--- src/rtl/bmem_pkg.sv ---
// Shared types and widths for the BMemory initiator and its arbiter.
package bmem_pkg;

  localparam int ADDR_W = 64;
  localparam int DATA_W = 64;
  localparam int IB_W   = 80;

  typedef enum logic [1:0] {
    IDLE,
    ISSUE,
    CAPTURE,
    RESP
  } bmem_state_t;

  // The value of each port doubles as its request/grant bit index.
  typedef enum logic {
    PORT_D = 1'b0,
    PORT_F = 1'b1
  } bmem_port_t;

endpackage

--- src/rtl/bmem_arb2.sv ---
// Two-way round-robin arbiter; a lone requester always wins, ties alternate.
module bmem_arb2 (
  input  logic       clock,
  input  logic       reset_n,
  input  logic [1:0] req,
  input  logic       enable,
  output logic [1:0] grant
);

  logic last_grant_q, last_grant_d;

  // NOTE: every output of this block is assigned before any branch, so no path
  // leaves a value unassigned and no latch is inferred.
  always_comb begin
    grant        = 2'b00;
    last_grant_d = last_grant_q;
    if (enable) begin
      case (req)
        2'b01:   grant = 2'b01;
        2'b10:   grant = 2'b10;
        2'b11:   grant = last_grant_q ? 2'b01 : 2'b10;
        default: grant = 2'b00;
      endcase
    end
    if (grant[1]) begin
      last_grant_d = 1'b1;
    end else if (grant[0]) begin
      last_grant_d = 1'b0;
    end
  end

  // NOTE: sequential state uses non-blocking assignments so every flop samples
  // its inputs from before the edge, independent of statement order.
  always_ff @(posedge clock) begin
    if (!reset_n) begin
      last_grant_q <= 1'b1;  // pretend fetch went last so data wins first
    end else begin
      last_grant_q <= last_grant_d;
    end
  end

endmodule

--- src/rtl/bmem_initiator.sv ---
// BMemory initiator: serialises a data client and a fetch client onto the
// shared BMemory pins, one transaction per four cycles.
module bmem_initiator
  import bmem_pkg::*;
(
  input  logic              clock,
  input  logic              reset_n,
  input  logic              d_valid,
  output logic              d_ready,
  input  logic              d_write,
  input  logic [ADDR_W-1:0] d_addr,
  input  logic [DATA_W-1:0] d_wdata,
  output logic              d_resp,
  output logic [DATA_W-1:0] d_rdata,
  output logic              d_err,
  input  logic              f_valid,
  output logic              f_ready,
  input  logic [ADDR_W-1:0] f_pc,
  output logic              f_resp,
  output logic [IB_W-1:0]   f_ibytes,
  output logic              f_err,
  output logic              mem_read,
  output logic              mem_write,
  output logic [ADDR_W-1:0] mem_addr,
  output logic [DATA_W-1:0] mem_data,
  output logic [ADDR_W-1:0] pc,
  input  logic [DATA_W-1:0] valM,
  input  logic [IB_W-1:0]   ibytes,
  input  logic              m_ok,
  input  logic              i_ok
);

  bmem_state_t       state_q, state_d;
  bmem_port_t        port_q, port_d;
  logic              write_q, write_d;
  logic              mem_read_q, mem_read_d;
  logic              mem_write_q, mem_write_d;
  logic [ADDR_W-1:0] mem_addr_q, mem_addr_d;
  logic [DATA_W-1:0] mem_data_q, mem_data_d;
  logic [ADDR_W-1:0] pc_q, pc_d;
  logic [DATA_W-1:0] d_rdata_q, d_rdata_d;
  logic              d_err_q, d_err_d;
  logic [IB_W-1:0]   f_ibytes_q, f_ibytes_d;
  logic              f_err_q, f_err_d;
  logic [1:0]        grant;

  bmem_arb2 u_arb (
    .clock   (clock),
    .reset_n (reset_n),
    .req     ({f_valid, d_valid}),
    .enable  (state_q == IDLE),
    .grant   (grant)
  );

  // BMemory pins are loaded on the accept edge, so they are live for exactly
  // the ISSUE cycle and then simply hold.
  always_comb begin
    state_d     = state_q;
    port_d      = port_q;
    write_d     = write_q;
    mem_read_d  = 1'b0;
    mem_write_d = 1'b0;
    mem_addr_d  = mem_addr_q;
    mem_data_d  = mem_data_q;
    pc_d        = pc_q;
    d_rdata_d   = d_rdata_q;
    d_err_d     = d_err_q;
    f_ibytes_d  = f_ibytes_q;
    f_err_d     = f_err_q;
    case (state_q)
      IDLE: begin
        if (grant[PORT_D]) begin
          state_d     = ISSUE;
          port_d      = PORT_D;
          write_d     = d_write;
          mem_read_d  = !d_write;
          mem_write_d = d_write;
          mem_addr_d  = d_addr;
          mem_data_d  = d_wdata;
        end else if (grant[PORT_F]) begin
          state_d = ISSUE;
          port_d  = PORT_F;
          pc_d    = f_pc;
        end
      end
      ISSUE:   state_d = CAPTURE;
      CAPTURE: begin
        state_d = RESP;
        if (port_q == PORT_D) begin
          d_err_d   = !m_ok;
          d_rdata_d = (m_ok && !write_q) ? valM : '0;
        end else begin
          f_err_d    = !i_ok;
          f_ibytes_d = i_ok ? ibytes : '0;
        end
      end
      RESP:    state_d = IDLE;
      default: state_d = IDLE;
    endcase
  end

  always_ff @(posedge clock) begin
    if (!reset_n) begin
      state_q     <= IDLE;
      port_q      <= PORT_D;
      write_q     <= 1'b0;
      mem_read_q  <= 1'b0;
      mem_write_q <= 1'b0;
      mem_addr_q  <= '0;
      mem_data_q  <= '0;
      pc_q        <= '0;
      d_rdata_q   <= '0;
      d_err_q     <= 1'b0;
      f_ibytes_q  <= '0;
      f_err_q     <= 1'b0;
    end else begin
      state_q     <= state_d;
      port_q      <= port_d;
      write_q     <= write_d;
      mem_read_q  <= mem_read_d;
      mem_write_q <= mem_write_d;
      mem_addr_q  <= mem_addr_d;
      mem_data_q  <= mem_data_d;
      pc_q        <= pc_d;
      d_rdata_q   <= d_rdata_d;
      d_err_q     <= d_err_d;
      f_ibytes_q  <= f_ibytes_d;
      f_err_q     <= f_err_d;
    end
  end

  assign d_ready   = grant[PORT_D];
  assign f_ready   = grant[PORT_F];
  assign d_resp    = (state_q == RESP) && (port_q == PORT_D);
  assign f_resp    = (state_q == RESP) && (port_q == PORT_F);
  assign d_rdata   = d_rdata_q;
  assign d_err     = d_err_q;
  assign f_ibytes  = f_ibytes_q;
  assign f_err     = f_err_q;
  assign mem_read  = mem_read_q;
  assign mem_write = mem_write_q;
  assign mem_addr  = mem_addr_q;
  assign mem_data  = mem_data_q;
  assign pc        = pc_q;

endmodule

--- config.mk ---
export PLATFORM = ihp-sg13g2
export DESIGN_NAME = bmem_initiator
export DESIGN_NICKNAME = d
export VERILOG_FILES = /design/src/rtl/bmem_pkg.sv /design/src/rtl/bmem_arb2.sv /design/src/rtl/bmem_initiator.sv
export SDC_FILE = /design/constraint.sdc
export NUM_CORES = 1
export LEC_CHECK = 0
export ABC_AREA = 1
export BUFFER_PORTS_ARGS = -buffer_cell sg13g2_buf_2
export CORE_MARGIN = 30
export CORE_UTILIZATION = 39
export CTS_CLUSTER_SIZE = 5
export DETAILED_ROUTE_END_ITERATION = 12
export PLACE_DENSITY = 0.66
export RECOVER_POWER = 50
export SYNTH_ARGS = -nofsm -noshare
export SYNTH_HDL_FRONTEND = slang
export SYNTH_SLANG_ARGS = --single-unit
--- constraint.sdc ---
create_clock -name clock -period 1.05 [get_ports clock]
set_input_delay 0 -clock clock [delete_from_list [all_inputs] [get_ports clock]]
set_output_delay 0 -clock clock [all_outputs]
set_load 0.02 [all_outputs]
--- ihp-sg13g2_excerpts/config.mk ---
# Some lines of ihp-sg13g2/config.mk
# The design's config.mk overrides what is set with ?=.
export DONT_USE_CELLS += \
sg13g2_lgcp_1 \
sg13g2_sighold \
sg13g2_slgcp_1 \
sg13g2_dfrbp_2
export IO_PLACER_V ?= Metal2
export IO_PLACER_H ?= Metal3
export MIN_ROUTING_LAYER    ?= Metal2
export MAX_ROUTING_LAYER    ?= Metal5
--- ihp-sg13g2_excerpts/tech.lef ---
# Some lines of ihp-sg13g2/lef/sg13g2_tech.lef
LAYER Metal1
  TYPE ROUTING ;
  DIRECTION HORIZONTAL ;
  PITCH 0.42 ;
  WIDTH 0.16 ;
END Metal1
LAYER Metal2
  TYPE ROUTING ;
  DIRECTION VERTICAL ;
  PITCH 0.48 ;
  WIDTH 0.20 ;
END Metal2
LAYER Metal3
  TYPE ROUTING ;
  DIRECTION HORIZONTAL ;
  PITCH 0.42 ;
  WIDTH 0.20 ;
END Metal3
LAYER Metal4
  TYPE ROUTING ;
  DIRECTION VERTICAL ;
  PITCH 0.48 ;
  WIDTH 0.20 ;
END Metal4
LAYER Metal5
  TYPE ROUTING ;
  DIRECTION HORIZONTAL ;
  PITCH 0.42 ;
  WIDTH 0.20 ;
END Metal5
# Some lines of ihp-sg13g2/lef/sg13g2_stdcell.lef
SITE CoreSite
  CLASS CORE ;
  SIZE 0.48 BY 3.78 ;
END CoreSite
--- ihp-sg13g2_excerpts/setRC.tcl ---
# Some lines of ihp-sg13g2/setRC.tcl
# Resistance in kohm and capacitance in pF, per um of wire. Final timing uses extracted values instead.
set_layer_rc -layer Metal2 -resistance 2.53519E-03 -capacitance 1.69121E-04
set_layer_rc -layer Metal3 -resistance 1.54329E-03 -capacitance 1.82832E-04
set_layer_rc -layer Metal4 -resistance 6.31424E-04 -capacitance 1.66454E-04
set_layer_rc -layer Metal5 -resistance 6.84051E-04 -capacitance 8.57431E-05
set_wire_rc -signal -resistance 2.07259E-03 -capacitance 1.73072E-04
set_wire_rc -clock -resistance 2.48603E-03 -capacitance 1.44812E-04
--- ihp-sg13g2_excerpts/cells.lib ---
/* Excerpt of the cell library that the flow read, with its values unchanged. It holds, for a
   selection of cell families, the type with the most total area after synthesis (run 1). It also
   covers part of the worst setup path after layout (run 1). Some of that path's arcs have their
   delay table, with only the index points near the path's slews and loads. The other tables are
   samples, cut to their first index points. Other cells, attributes and tables are omitted. */
/* ihp-sg13g2/lib/sg13g2_stdcell_typ_1p20V_25C.lib */
library (sg13g2_stdcell_typ_1p20V_25C) {
  delay_model : table_lookup;
  capacitive_load_unit (1,pf);
  leakage_power_unit : "1pW";
  time_unit : "1ns";
  voltage_unit : "1V";
  nom_temperature : 25;
  nom_voltage : 1.2;
  operating_conditions (sg13g2_stdcell_typ_1p20V_25C) {
    process : 1;
    temperature : 25;
    voltage : 1.2;
  }
  power_lut_template (POWER_7x7ds1) {
    variable_1 : input_transition_time;
    variable_2 : total_output_net_capacitance;
  }
  lu_table_template (TIMING_DELAY_7x7ds1) {
    variable_1 : input_net_transition;
    variable_2 : total_output_net_capacitance;
  }
  power_lut_template (passive_POWER_7x1ds1) {
    variable_1 : input_transition_time;
  }
  cell (sg13g2_a21oi_1) {
    area : 9.072;
    cell_leakage_power : 114.477;
    pin (Y) {
      direction : "output";
      function : "!((A1*A2)+B1)";
    }
    pin (A1) {
      direction : "input";
      capacitance : 0.00301392;
    }
    pin (A2) {
      direction : "input";
      capacitance : 0.00304949;
    }
    pin (B1) {
      direction : "input";
      capacitance : 0.00287829;
    }
  }
  cell (sg13g2_buf_1) {
    area : 7.2576;
    cell_leakage_power : 110.317;
    pin (X) {
      direction : "output";
      function : "A";
      timing () {
        related_pin : "A";
        timing_sense : positive_unate;
        timing_type : combinational;
        cell_fall (TIMING_DELAY_7x7ds1) {
          index_1 ("0.0186, 0.0966, 0.174");
          index_2 ("0.001, 0.0234");
          values ( \
            "0.0526983, 0.107891", \
            "0.0854813, 0.142136", \
            "0.105421, 0.163464" \
          );
        }
      }
    }
    pin (A) {
      direction : "input";
      capacitance : 0.00226339;
    }
  }
  cell (sg13g2_buf_2) {
    area : 9.072;
    pin (X) {
      direction : "output";
      function : "A";
      timing () {
        related_pin : "A";
        timing_sense : positive_unate;
        timing_type : combinational;
        cell_fall (TIMING_DELAY_7x7ds1) {
          index_1 ("0.0186, 0.0966");
          index_2 ("0.001, 0.0468, 0.078");
          values ( \
            "0.0610477, 0.122568, 0.157706", \
            "0.0973287, 0.160149, 0.195372" \
          );
        }
      }
    }
    pin (A) {
      direction : "input";
      capacitance : 0.00261926;
    }
  }
  cell (sg13g2_buf_8) {
    area : 23.5872;
    pin (X) {
      direction : "output";
      function : "A";
      timing () {
        related_pin : "A";
        timing_sense : positive_unate;
        timing_type : combinational;
        cell_rise (TIMING_DELAY_7x7ds1) {
          index_1 ("0.0966, 0.174");
          index_2 ("0.001, 0.1872");
          values ( \
            "0.0936785, 0.167695", \
            "0.118276, 0.194256" \
          );
        }
      }
    }
    pin (A) {
      direction : "input";
      capacitance : 0.00856578;
    }
  }
  cell (sg13g2_dfrbpq_1) {
    area : 48.9888;
    cell_leakage_power : 510.516;
    pin (Q) {
      direction : "output";
      function : "IQ";
    }
    pin (CLK) {
      direction : "input";
      capacitance : 0.00276968;
      internal_power () {
        rise_power (passive_POWER_7x1ds1) {
          index_1 ("0.0186, 0.0966");
          values ( \
            "0.0110468, 0.0106605" \
          );
        }
      }
    }
    pin (D) {
      direction : "input";
      capacitance : 0.00141962;
    }
    pin (RESET_B) {
      direction : "input";
      capacitance : 0.00508666;
    }
    ff (IQ,IQN) {
      clear : "RESET_B'";
      clocked_on : "CLK";
      next_state : "D";
    }
  }
  cell (sg13g2_dfrbpq_2) {
    area : 50.8032;
    pin (Q) {
      direction : "output";
      function : "IQ";
      timing () {
        related_pin : "CLK";
        timing_sense : non_unate;
        timing_type : rising_edge;
        cell_fall (TIMING_DELAY_7x7ds1) {
          index_1 ("0.0186, 0.0966");
          index_2 ("0.001, 0.0468, 0.078");
          values ( \
            "0.166796, 0.229169, 0.264228", \
            "0.204373, 0.266674, 0.301771" \
          );
        }
      }
    }
    pin (CLK) {
      direction : "input";
      capacitance : 0.00277906;
    }
    pin (D) {
      direction : "input";
      capacitance : 0.00142328;
    }
    pin (RESET_B) {
      direction : "input";
      capacitance : 0.00513072;
    }
    ff (IQ,IQN) {
      clear : "RESET_B'";
      clocked_on : "CLK";
      next_state : "D";
    }
  }
  cell (sg13g2_nand2_1) {
    area : 7.2576;
    cell_leakage_power : 81.2456;
    pin (Y) {
      direction : "output";
      function : "!(A*B)";
      internal_power () {
        related_pin : "B";
        rise_power (POWER_7x7ds1) {
          index_1 ("0.0186, 0.0966");
          index_2 ("0.001, 0.0234");
          values ( \
            "0.00191815, 0.00206323", \
            "0.00176814, 0.00192937" \
          );
        }
      }
    }
    pin (A) {
      direction : "input";
      capacitance : 0.00288593;
    }
    pin (B) {
      direction : "input";
      capacitance : 0.00297812;
    }
  }
  cell (sg13g2_nor2_1) {
    area : 7.2576;
    cell_leakage_power : 82.9235;
    pin (Y) {
      direction : "output";
      function : "!(A+B)";
      timing () {
        related_pin : "B";
        timing_sense : negative_unate;
        timing_type : combinational;
        cell_fall (TIMING_DELAY_7x7ds1) {
          index_1 ("0.0186, 0.0966, 0.174");
          index_2 ("0.001, 0.0234, 0.039");
          values ( \
            "0.0219387, 0.0737406, 0.108211", \
            "0.0431965, 0.119781, 0.157191", \
            "0.0545436, 0.154157, 0.198188" \
          );
        }
      }
    }
    pin (A) {
      direction : "input";
      capacitance : 0.00304068;
    }
    pin (B) {
      direction : "input";
      capacitance : 0.00291906;
    }
  }
  cell (sg13g2_nor3_1) {
    area : 9.072;
    pin (Y) {
      direction : "output";
      function : "!(A+B+C)";
      timing () {
        related_pin : "B";
        timing_sense : negative_unate;
        timing_type : combinational;
        cell_rise (TIMING_DELAY_7x7ds1) {
          index_1 ("0.0186, 0.0966");
          index_2 ("0.001, 0.0234");
          values ( \
            "0.0713288, 0.270165", \
            "0.0964829, 0.298894" \
          );
        }
      }
    }
    pin (A) {
      direction : "input";
      capacitance : 0.00301098;
    }
    pin (B) {
      direction : "input";
      capacitance : 0.00302226;
    }
    pin (C) {
      direction : "input";
      capacitance : 0.00289876;
    }
  }
  cell (sg13g2_nor3_2) {
    area : 16.3296;
    pin (Y) {
      direction : "output";
      function : "!(A+B+C)";
      timing () {
        related_pin : "C";
        timing_sense : negative_unate;
        timing_type : combinational;
        cell_rise (TIMING_DELAY_7x7ds1) {
          index_1 ("0.0186, 0.0966");
          index_2 ("0.001, 0.0468");
          values ( \
            "0.0462979, 0.253526", \
            "0.0695274, 0.282839" \
          );
        }
      }
    }
    pin (A) {
      direction : "input";
      capacitance : 0.00575969;
    }
    pin (B) {
      direction : "input";
      capacitance : 0.0057518;
    }
    pin (C) {
      direction : "input";
      capacitance : 0.00557185;
    }
  }
}
The excerpt's cells in the synthesized netlist (run 1) --
Cells by type:
- dfrbpq_1 | number 345, area 16901.1 um^2
- nand2_1 | number 282, area 2046.6 um^2
- nor2_1 | number 277, area 2010.4 um^2
- nor3_1 | number 148, area 1342.7 um^2
- a21oi_1 | number 67, area 607.8 um^2
- buf_1 | number 80, area 580.6 um^2
- buf_2 | number 61, area 553.4 um^2
- buf_8 | number 12, area 283.0 um^2
- nor3_2 | number 2, area 32.7 um^2
- other types (10) | number 496, area 4539.6 um^2
- all cells | number 1770, area 28897.9 um^2

Worst setup path after layout (run 1), arc by arc --
With extracted wires. A load is pins plus wire; the timer also models wire resistance, so a delay can differ from the table's value at that load.
Start of the path: path type register to register, clock arrival at the launching flip-flop 0.4089 ns
Arcs:
- dfrbpq_2 | pins CLK to Q, edge in and out rise to fall, input wire delay 0.0000 ns, slew at the input 0.0212 ns, fanout 3, load 0.0142 pF, arc delay 0.1859 ns
- buf_1 | pins A to X, edge in and out fall to fall, input wire delay 0.0000 ns, slew at the input 0.0348 ns, fanout 2, load 0.0122 pF, arc delay 0.0873 ns
- buf_2 | pins A to X, edge in and out fall to fall, input wire delay 0.0000 ns, slew at the input 0.0466 ns, fanout 2, load 0.0146 pF, arc delay 0.0924 ns
- nor3_2 | pins C to Y, edge in and out fall to rise, input wire delay 0.0001 ns, slew at the input 0.0350 ns, fanout 1, load 0.0101 pF, arc delay 0.0927 ns
- buf_8 | pins A to X, edge in and out rise to rise, input wire delay 0.0001 ns, slew at the input 0.0985 ns, fanout 7, load 0.1308 pF, arc delay 0.1421 ns
- buf_16 | pins A to X, edge in and out rise to rise, input wire delay 0.0052 ns, slew at the input 0.0792 ns, fanout 5, load 0.0270 pF, arc delay 0.0904 ns
- buf_1 | pins A to X, edge in and out rise to rise, input wire delay 0.0003 ns, slew at the input 0.0234 ns, fanout 2, load 0.0103 pF, arc delay 0.0790 ns
- nor2_1 | pins B to Y, edge in and out rise to fall, input wire delay 0.0001 ns, slew at the input 0.0504 ns, fanout 1, load 0.0040 pF, arc delay 0.0390 ns
- nor3_1 | pins B to Y, edge in and out fall to rise, input wire delay 0.0000 ns, slew at the input 0.0354 ns, fanout 1, load 0.0100 pF, arc delay 0.1568 ns
At the end point: arrival time 1.3807 ns, data required time 1.3039 ns, setup slack -0.0768 ns

==> results of run 1 <==
[stage by stage]
step	setup slack (ns)	setup TNS, ns	cells
floorplan	0.159	0	2114
global route	-0.163	-19.00	3417
finish	-0.0768	-2.02	3417
CTS	-0.101	-1.81	3406
global placement	-0.0130	-0.105	2951
detailed placement	-0.0311	-0.642	2952
[final timing paths]
path              cells after the start  slack (ns)      endpoint          from
hold / removal                        5        0.04  f_ibytes[26]          i_ok
setup / recovery                      8       -0.08   d_rdata[62]    state_q[0]
setup reg to reg                      8       -0.08   d_rdata[62]    state_q[0]
hold reg to reg                       2        0.29  mem_data[26]  mem_data[26]
[metal layers]
layer / GRT usage / vias to the layer above / routed length, microns
Metal1: - / 9124 / -
Metal2: 0.316 / 8930 / 57700
Metal3: 0.193 / 903 / 47400
Metal4: 0.0102 / 23 / 7330
Metal5: 0.000765 / - / 233
[critical path, cell delays in order, from the launching register on]
cell and delay [ns]:
dfrbpq_2 0.19, buf_1 0.09, buf_2 0.09, nor3_2 0.09, buf_8 0.14, buf_16 0.09, buf_1 0.08, nor2_1 0.04
nor3_1 0.16
[state kept, by name, indices dropped and copies added (netlist names)]
| register | count |
|---|---|
| mem_write | 1 |
| write_q | 1 |
| state_q | 2 |
| f_err | 1 |
| pc | 64 |
| mem_read | 1 |
| f_ibytes | 80 |
| mem_addr | 64 |
| port_q | 1 |
| d_rdata | 64 |
| mem_data | 64 |
| u_arb.last_grant_q | 1 |
| d_err | 1 |
[repair_timing]
item | CTS | global route
cloned | 0 | 0
setup endpoints to repair | 134 | 309
hold buffers | 346 | 0
endpoints found under the hold margin | 341 | 0
pin swaps | 5 | 33
setup buffers | 13 | 11
gates resized for setup | 77 | 101
[report_power, final]
| part | internal [W] | switching [W] |
|---|---|---|
| Combinational | 0.00264 | 0.00285 |
| Clock | 0.0133 | 0.00521 |
| Sequential | 0.0189 | 0.000329 |
| Total | 0.0349 | 0.00839 |
[cell families after synthesis]
group           Yosys count
flops                   345
buf+inv                 241
simple gates           1116
compound gates           67
other cells               1
[cell type report]
| type | instances | area share |
|---|---|---|
| Clock buffer | 97 | 0.0864 |
| Inverter | 76 | 0.00881 |
| Multi-Input combinational cell | 1183 | 0.204 |
| Sequential cell | 345 | 0.334 |
| Tie cell | 345 | 0.0494 |
| Timing Repair Buffer | 1371 | 0.318 |
[Yosys cell counts (all sizes together)]
cell type  count
a21oi         67
buf          165
dfrbpq       345
inv           76
nand2        282
nand3        195
nand4        129
nor2         278
nor2b         81
nor3         150
nor4           1
tiehi          1
==> impl_metrics.yaml, run 1 <==
run_status:
  outcome: "finished, violations left"
  violations: "max-fanout violations, negative setup slack"
sta:
  fin_crit_ns: 1.13
  skew_ns: 0.00818
  fmax_ghz: 0.887
  tightest_slew_ns: 0.255
  setup_viol: 103
  holdWs_ns: 0.0396
  setup_slack_ns: -0.0768
  drv_slew: 0
  relSlewSlack: 0.898
  hold_viol_final: 0
  rsz0062_at_grt: "true"
  period_share: 1.07
  fanout_violations: 1
synth:
  synth_area_sq_mm: 0.0289
  synth_comb_area_leader: "simple AND/OR/NAND/NOR gates"
  synth-compound-area-share: 0.0210
  synth-simple-area-share: 0.324
  synth_seq_area_share: 0.585
  synthXorXnorAreaFrac: 0
  synthTopCellsByArea: "dfrbpq_1, nand2_1, nor2_1, nand3_1, nand4_1"
  ys_ff_latch: 345
  yosys_warnings: 1
  synth_largest_area_cell: "dfrbpq_1"
  yosysUniqueCellTypes: 19
  syn_area_per_cell_sq_um: 16.3
  synthMuxAreaShare: 0
  synth_top_area_share: 0.585
  synthCells: 1770
cts:
  insertion_delay_ns: 0.41
  cts_sinks: 345
  clkTransAtPathRegs_ns: 0.02
  cts_buffers: 86
  root_buffer: "buf_8"
  h-tree-depth: 4
  cts_buffer_depth: 3
  cts_tree: "built"
critical_path:
  cp.arrival_ns: 1.38
  crit_fanout: 7
  endpoint_kind: "flip-flop"
  worstPathRequired_ns: 1.30
  critical_path_class: "flip-flop to flip-flop"
  cp-start-kind: "flip-flop"
final_layout:
  diodes: 0
  fin_area_sq_mm: 0.0507
  syn_to_final_growth_pct: 75.3
  seq_area_sq_mm: 0.0169
  fillers: 3197
  layout_commonest_cell: "buf_2"
  final_cell_mix: "buf_2, buf_1, dlygate4sd3_1"
  multi_input_area_sq_mm: 0.0103
  finish.net_count: 3751
  utilization: 0.695
  drive_gt1_frac: 0.244
hold_path:
  hold_class: "input port to flip-flop"
grt:
  grt_start_max_net_pins: 17
  grt_first_pass_wirelength_microns: 157000
  antenna_found_initial: 0
  grtUsageTotal: 0.126
  grt_pass1_vias: 18903
  overflow: 0
power:
  p_leak_nw: 1910
  powerDensity_mw_per_mm2: 854
  vdd_drop_max_v: 0.0272
  finalPower_w: 0.0433
place:
  post-dp-hpwl_microns: 80000
  io_buffers: 686
  place_congestion: 0.647
  place_area_sq_mm: 0.0396
floorplanning:
  start_util: 0.396
  io-pin-count: 687
  coreArea_sq_mm: 0.0729
  die_y_microns: 332
  die-width_microns: 332
  dieArea_sq_mm: 0.110
  rows: 71
  nWellTaps: 0
drt:
  dr.pass1.iters: 6
  ant_nets: 0
  dr_total_vias: 18980
  drt_wl_total_microns: 113000
  wire_per_inst_microns: 33.0
  avgViaCountPerCell: 5.55
  drt-initial-drc-count: 1489
  drc: 0
job:
  drv_cap: 0
(Power assumes the default switching activity.)
==> run 2, diff against run 1 <==
--- a/config.mk
+++ b/config.mk
@@ -6,12 +6,12 @@
 export NUM_CORES = 1
 export LEC_CHECK = 0
 export ABC_AREA = 1
-export BUFFER_PORTS_ARGS = -buffer_cell sg13g2_buf_2
 export CORE_MARGIN = 30
 export CORE_UTILIZATION = 39
 export CTS_CLUSTER_SIZE = 5
 export DETAILED_ROUTE_END_ITERATION = 12
-export PLACE_DENSITY = 0.66
+export DONT_BUFFER_PORTS = 1
+export MAX_ROUTING_LAYER = Metal4
 export RECOVER_POWER = 50
 export SYNTH_ARGS = -nofsm -noshare
 export SYNTH_HDL_FRONTEND = slang
==> impl_metrics.yaml, run 2 (synthesis results as in run 1) <==
sta:
  skew_ns: 0.00793
  relSlewSlack: 0.906
  tightest_slew_ns: 0.235
  fanout_violations: 1
  setup_slack_ns: -0.169
  fin_crit_ns: 1.22
  drv_slew: 0
  fmax_ghz: 0.821
  hold_viol_final: 197
  period_share: 1.16
  rsz0062_at_grt: "true"
  setup_viol: 297
  holdWs_ns: -0.265
cts:
  h-tree-depth: 4
  insertion_delay_ns: 0.41
  cts_hold_buf: 421
  cts_tree: "built"
  root_buffer: "buf_8"
  cts_sinks: 345
  cts_buffers: 86
  clkTransAtPathRegs_ns: 0.02
  cts_buffer_depth: 3
critical_path:
  crit_fanout: 3
  cp-start-kind: "flip-flop"
  endpoint_kind: "output pin"
  r2r_start: "state_q[1]"
  worstPathRequired_ns: 1.05
  critPathLaunch: "state_q[1]"
  cp.arrival_ns: 1.22
  critical_path_class: "flip-flop to output pin"
drt:
  highest_layer: "Metal4"
  metal3_length_microns: 45100
  avgViaCountPerCell: 6.17
  ant_nets: 0
  route.metal4.wl_microns: 7640
  drt_wl_total_microns: 106000
  drc: 0
  dr.pass1.iters: 5
  wire_per_inst_microns: 38.4
  wl_metal2_microns: 53100
  dr_total_vias: 17012
  drt-initial-drc-count: 1537
place:
  place_area_sq_mm: 0.0327
  io_buffers: 0
  place_congestion: 0.830
  placed_cells: 2188
  post-dp-hpwl_microns: 70000
floorplanning:
  die-width_microns: 332
  die_y_microns: 332
  io-pin-count: 687
  start_util: 0.396
  dieArea_sq_mm: 0.110
  rows: 71
  nWellTaps: 0
  coreArea_sq_mm: 0.0729
final_layout:
  largest_register_ffs: 80
  multi_input_area_sq_mm: 0.0106
  drive_gt1_frac: 0.147
  seq_area_sq_mm: 0.0169
  layout_commonest_cell: "dlygate4sd3_1"
  fin_area_sq_mm: 0.0464
  finish.net_count: 3087
  fillers: 3157
  syn_to_final_growth_pct: 60.6
  final_cell_mix: "dlygate4sd3_1, tiehi, dfrbpq_1"
  layoutNonFillerInstCount: 2755
power:
  p_leak_nw: 2180
  powerDensity_mw_per_mm2: 919
  vdd_drop_max_v: 0.0284
grt:
  grt_start_max_net_pins: 326
  antenna_found_initial: 1
  grt_pass1_vias: 16458
  grt_first_pass_wirelength_microns: 144000
  overflow: 0
  grtUsageTotal: 0.160
run_status:
  outcome: "finished, violations left"
  violations: "negative hold slack, max-fanout violations, negative setup slack"
job:
  drv_cap: 0
hold_path:
  min_from: "reset_n"
  hold_class: "input port to flip-flop"
[run 2: cell types whose count changed in the layout (fill, tap and decap cells not counted), sizes merged]
cell	delta
buf	-739
dlygate4sd3	+75
antennanp	+2
[run 2: power breakdown]
group,switching [W],internal (W)
logic,0.00180,0.00233
clock network,0.00523,0.0133
registers,0.00107,0.0189
[run 2: critical path, cell delays in order, from the launching register on]
cell and delay, ns:
dfrbpq_2 0.18, nor2_2 0.07, buf_2 0.10, nand3_1 0.16
buf_8 0.13, buf_16 0.07, buf_16 0.07, inv_8 0.03
[run 2: per-stage QoR]
step | util | TNS [ns] | setup slack (ns) | power (W) | hold WS, ns
final | 0.636 | -23.88 | -0.169 | 0.0427 | -0.265
after global routing | 0.636 | -48.30 | -0.279 | 0.0436 | -0.242
after CTS | 0.615 | -13.03 | -0.194 | 0.0420 | -0.239
after detailed placement | 0.449 | -12.34 | -0.329 | 0.0223 | 0.0782
after global placement | 0.449 | -3.35 | -0.0626 | 0.0222 | 0.0795
after floorplan | - | 0 | 0.159 | 0.0213 | 0.0587
[run 2: final timing paths]
kind / endpoint / depth (start not counted) / slack (ns)
worst max register to register: mem_data[3] / 10 / -0.16
worst min-delay path: mem_data[21] / 2 / -0.27
worst min register to register: write_q / 2 / 0.33
worst max-delay path: d_ready / 7 / -0.17
[run 2: cell type report]
cell class | count | area share
repair buffers | 707 | 0.250
multi-input cells | 1183 | 0.227
flip-flops and latches | 345 | 0.364
diodes | 2 | 0.000235
tie cells | 345 | 0.0540
clock buffers | 97 | 0.0943
inverters | 76 | 0.00997
[run 2: what timing repair did]
item	CTS	global route
endpoints found under the hold margin	344	115
setup buffers	94	20
pin swaps	104	54
resized for setup	103	198
setup endpoints to repair	187	343
[run 2: routing by layer]
| layer | global-route usage | up-vias |
|---|---|---|
| Metal3 | 0.179 | 982 |
| Metal1 | - | 7775 |
| Metal2 | 0.288 | 8255 |
| Metal5 | - | - |
| Metal4 | 0.00937 | 0 |
==> run 3, diff against run 2 <==
--- a/config.mk
+++ b/config.mk
@@ -13,6 +13,7 @@
 export DONT_BUFFER_PORTS = 1
 export MAX_ROUTING_LAYER = Metal4
 export RECOVER_POWER = 50
+export SETUP_SLACK_MARGIN = 0.02
 export SYNTH_ARGS = -nofsm -noshare
 export SYNTH_HDL_FRONTEND = slang
 export SYNTH_SLANG_ARGS = --single-unit
==> impl_metrics.yaml, run 3 (synthesis results as in run 1) <==
final_layout:
  final_cell_mix: "dlygate4sd3_1, tiehi, dfrbpq_1"
  layoutNonFillerInstCount: 2758
  diodes: 0
  syn_to_final_growth_pct: 63.5
  layout_commonest_cell: "dlygate4sd3_1"
  drive_gt1_frac: 0.179
  largest_register_ffs: 80
  finish.net_count: 3092
drt:
  ant_nets: 0
  dr_total_vias: 17119
  drt-initial-drc-count: 1461
  route.metal4.wl_microns: 7640
  drt_wl_total_microns: 109000
  avgViaCountPerCell: 6.21
  drc: 0
  wl_metal2_microns: 55100
  metal3_length_microns: 46100
  dr.pass1.iters: 5
  wire_per_inst_microns: 39.5
sta:
  setup_slack_ns: -0.179
  holdWs_ns: -0.255
  setup_viol: 309
  skew_ns: 0.0109
  drv_slew: 0
  fanout_violations: 1
  period_share: 1.17
  rsz0062_at_grt: "true"
  fin_crit_ns: 1.23
  hold_viol_final: 196
  tightest_slew_ns: 0.329
  fmax_ghz: 0.814
  relSlewSlack: 0.869
critical_path:
  cp.arrival_ns: 1.50
  cp-start-kind: "flip-flop"
  endpoint_kind: "flip-flop"
  worstPathRequired_ns: 1.32
  crit_fanout: 8
  critical_path_class: "flip-flop to flip-flop"
cts:
  cts_buffers: 86
  cts_tree: "built"
  cts_buffer_depth: 3
  h-tree-depth: 4
  insertion_delay_ns: 0.41
  clkTransAtPathRegs_ns: 0.02
  root_buffer: "buf_8"
  cts_sinks: 345
  cts_hold_buf: 421
job:
  drv_cap: 0
grt:
  antenna_found_initial: 0
  grt_first_pass_wirelength_microns: 144000
  grtUsageTotal: 0.160
  grt_pass1_vias: 16334
  grt_start_max_net_pins: 326
  overflow: 0
power:
  p_leak_nw: 2150
  powerDensity_mw_per_mm2: 912
  vdd_drop_max_v: 0.0231
  finalPower_w: 0.0431
place:
  io_buffers: 0
  pre_cts_ws_ns: -0.329
  placed_cells: 2188
  post-dp-hpwl_microns: 70000
  place_congestion: 0.830
floorplanning:
  die_y_microns: 332
  dieArea_sq_mm: 0.110
  die-width_microns: 332
  start_util: 0.396
  nWellTaps: 0
  rows: 71
  coreArea_sq_mm: 0.0729
  io-pin-count: 687
hold_path:
  hold_class: "input port to flip-flop"
run_status:
  violations: "negative hold slack, max-fanout violations, negative setup slack"
  outcome: "finished, violations left"
[run 3: repair_timing]
| action | CTS | global route |
|---|---|---|
| setup buffers | 85 | 23 |
| setup endpoints to repair | 219 | 347 |
| pin swaps | 65 | 119 |
| endpoints found under the hold margin | 344 | 146 |
| resized for setup | 79 | 325 |
[run 3: power breakdown]
| group | total (W) | switching, W | internal [W] |
|---|---|---|---|
| clock network | 0.0186 | 0.00531 | 0.0133 |
| logic | 0.00449 | 0.00193 | 0.00256 |
| registers | 0.0200 | 0.00107 | 0.0189 |
[run 3: path summary, 6_finish.rpt]
check | startpoint | to | slack [ns] | depth (start not counted)
worst min-delay path | reset_n | mem_data[26] | -0.25 | 2
worst max register to register | state_q[1] | mem_data[3] | -0.18 | 10
worst min register to register | write_q | write_q | 0.33 | 2
worst max-delay path | state_q[1] | mem_data[3] | -0.18 | 10
[run 3: stage by stage]
step	setup TNS, ns	cell area, sq um	utilization	hold WS, ns
detailed placement	-12.34	32700	0.449	0.0782
CTS	-18.06	44700	0.613	-0.239
finish	-26.00	47300	0.648	-0.255
floorplan	0	31400	-	0.0587
global placement	-3.35	32700	0.449	0.0795
global route	-51.75	47300	0.648	-0.224
[run 3: area by class of cell]
type / count / area, sq um
clock buffers: 97 / 4380
repair buffers: 712 / 12000
inverters: 76 / 463
multi-input cells: 1183 / 11000
flip-flops and latches: 345 / 16900
tie cells: 345 / 2500
fillers: 3087 / 25700
[run 3: metal layers]
metal,GRT usage,vias to the layer above,part of all wire
Metal5,-,-,0
Metal4,0.00835,0,0.070
Metal3,0.179,952,0.42
Metal2,0.289,8371,0.51
Metal1,-,7796,-
[run 3: critical path, cell delays in order (launching register included)]
cell	delay, ns
dfrbpq_2	0.18
nor2_2	0.08
buf_2	0.10
nand3_1	0.14
buf_8	0.13
buf_2	0.08
buf_8	0.08
buf_16	0.08
buf_8	0.08
nand3_1	0.05
nand2_1	0.09
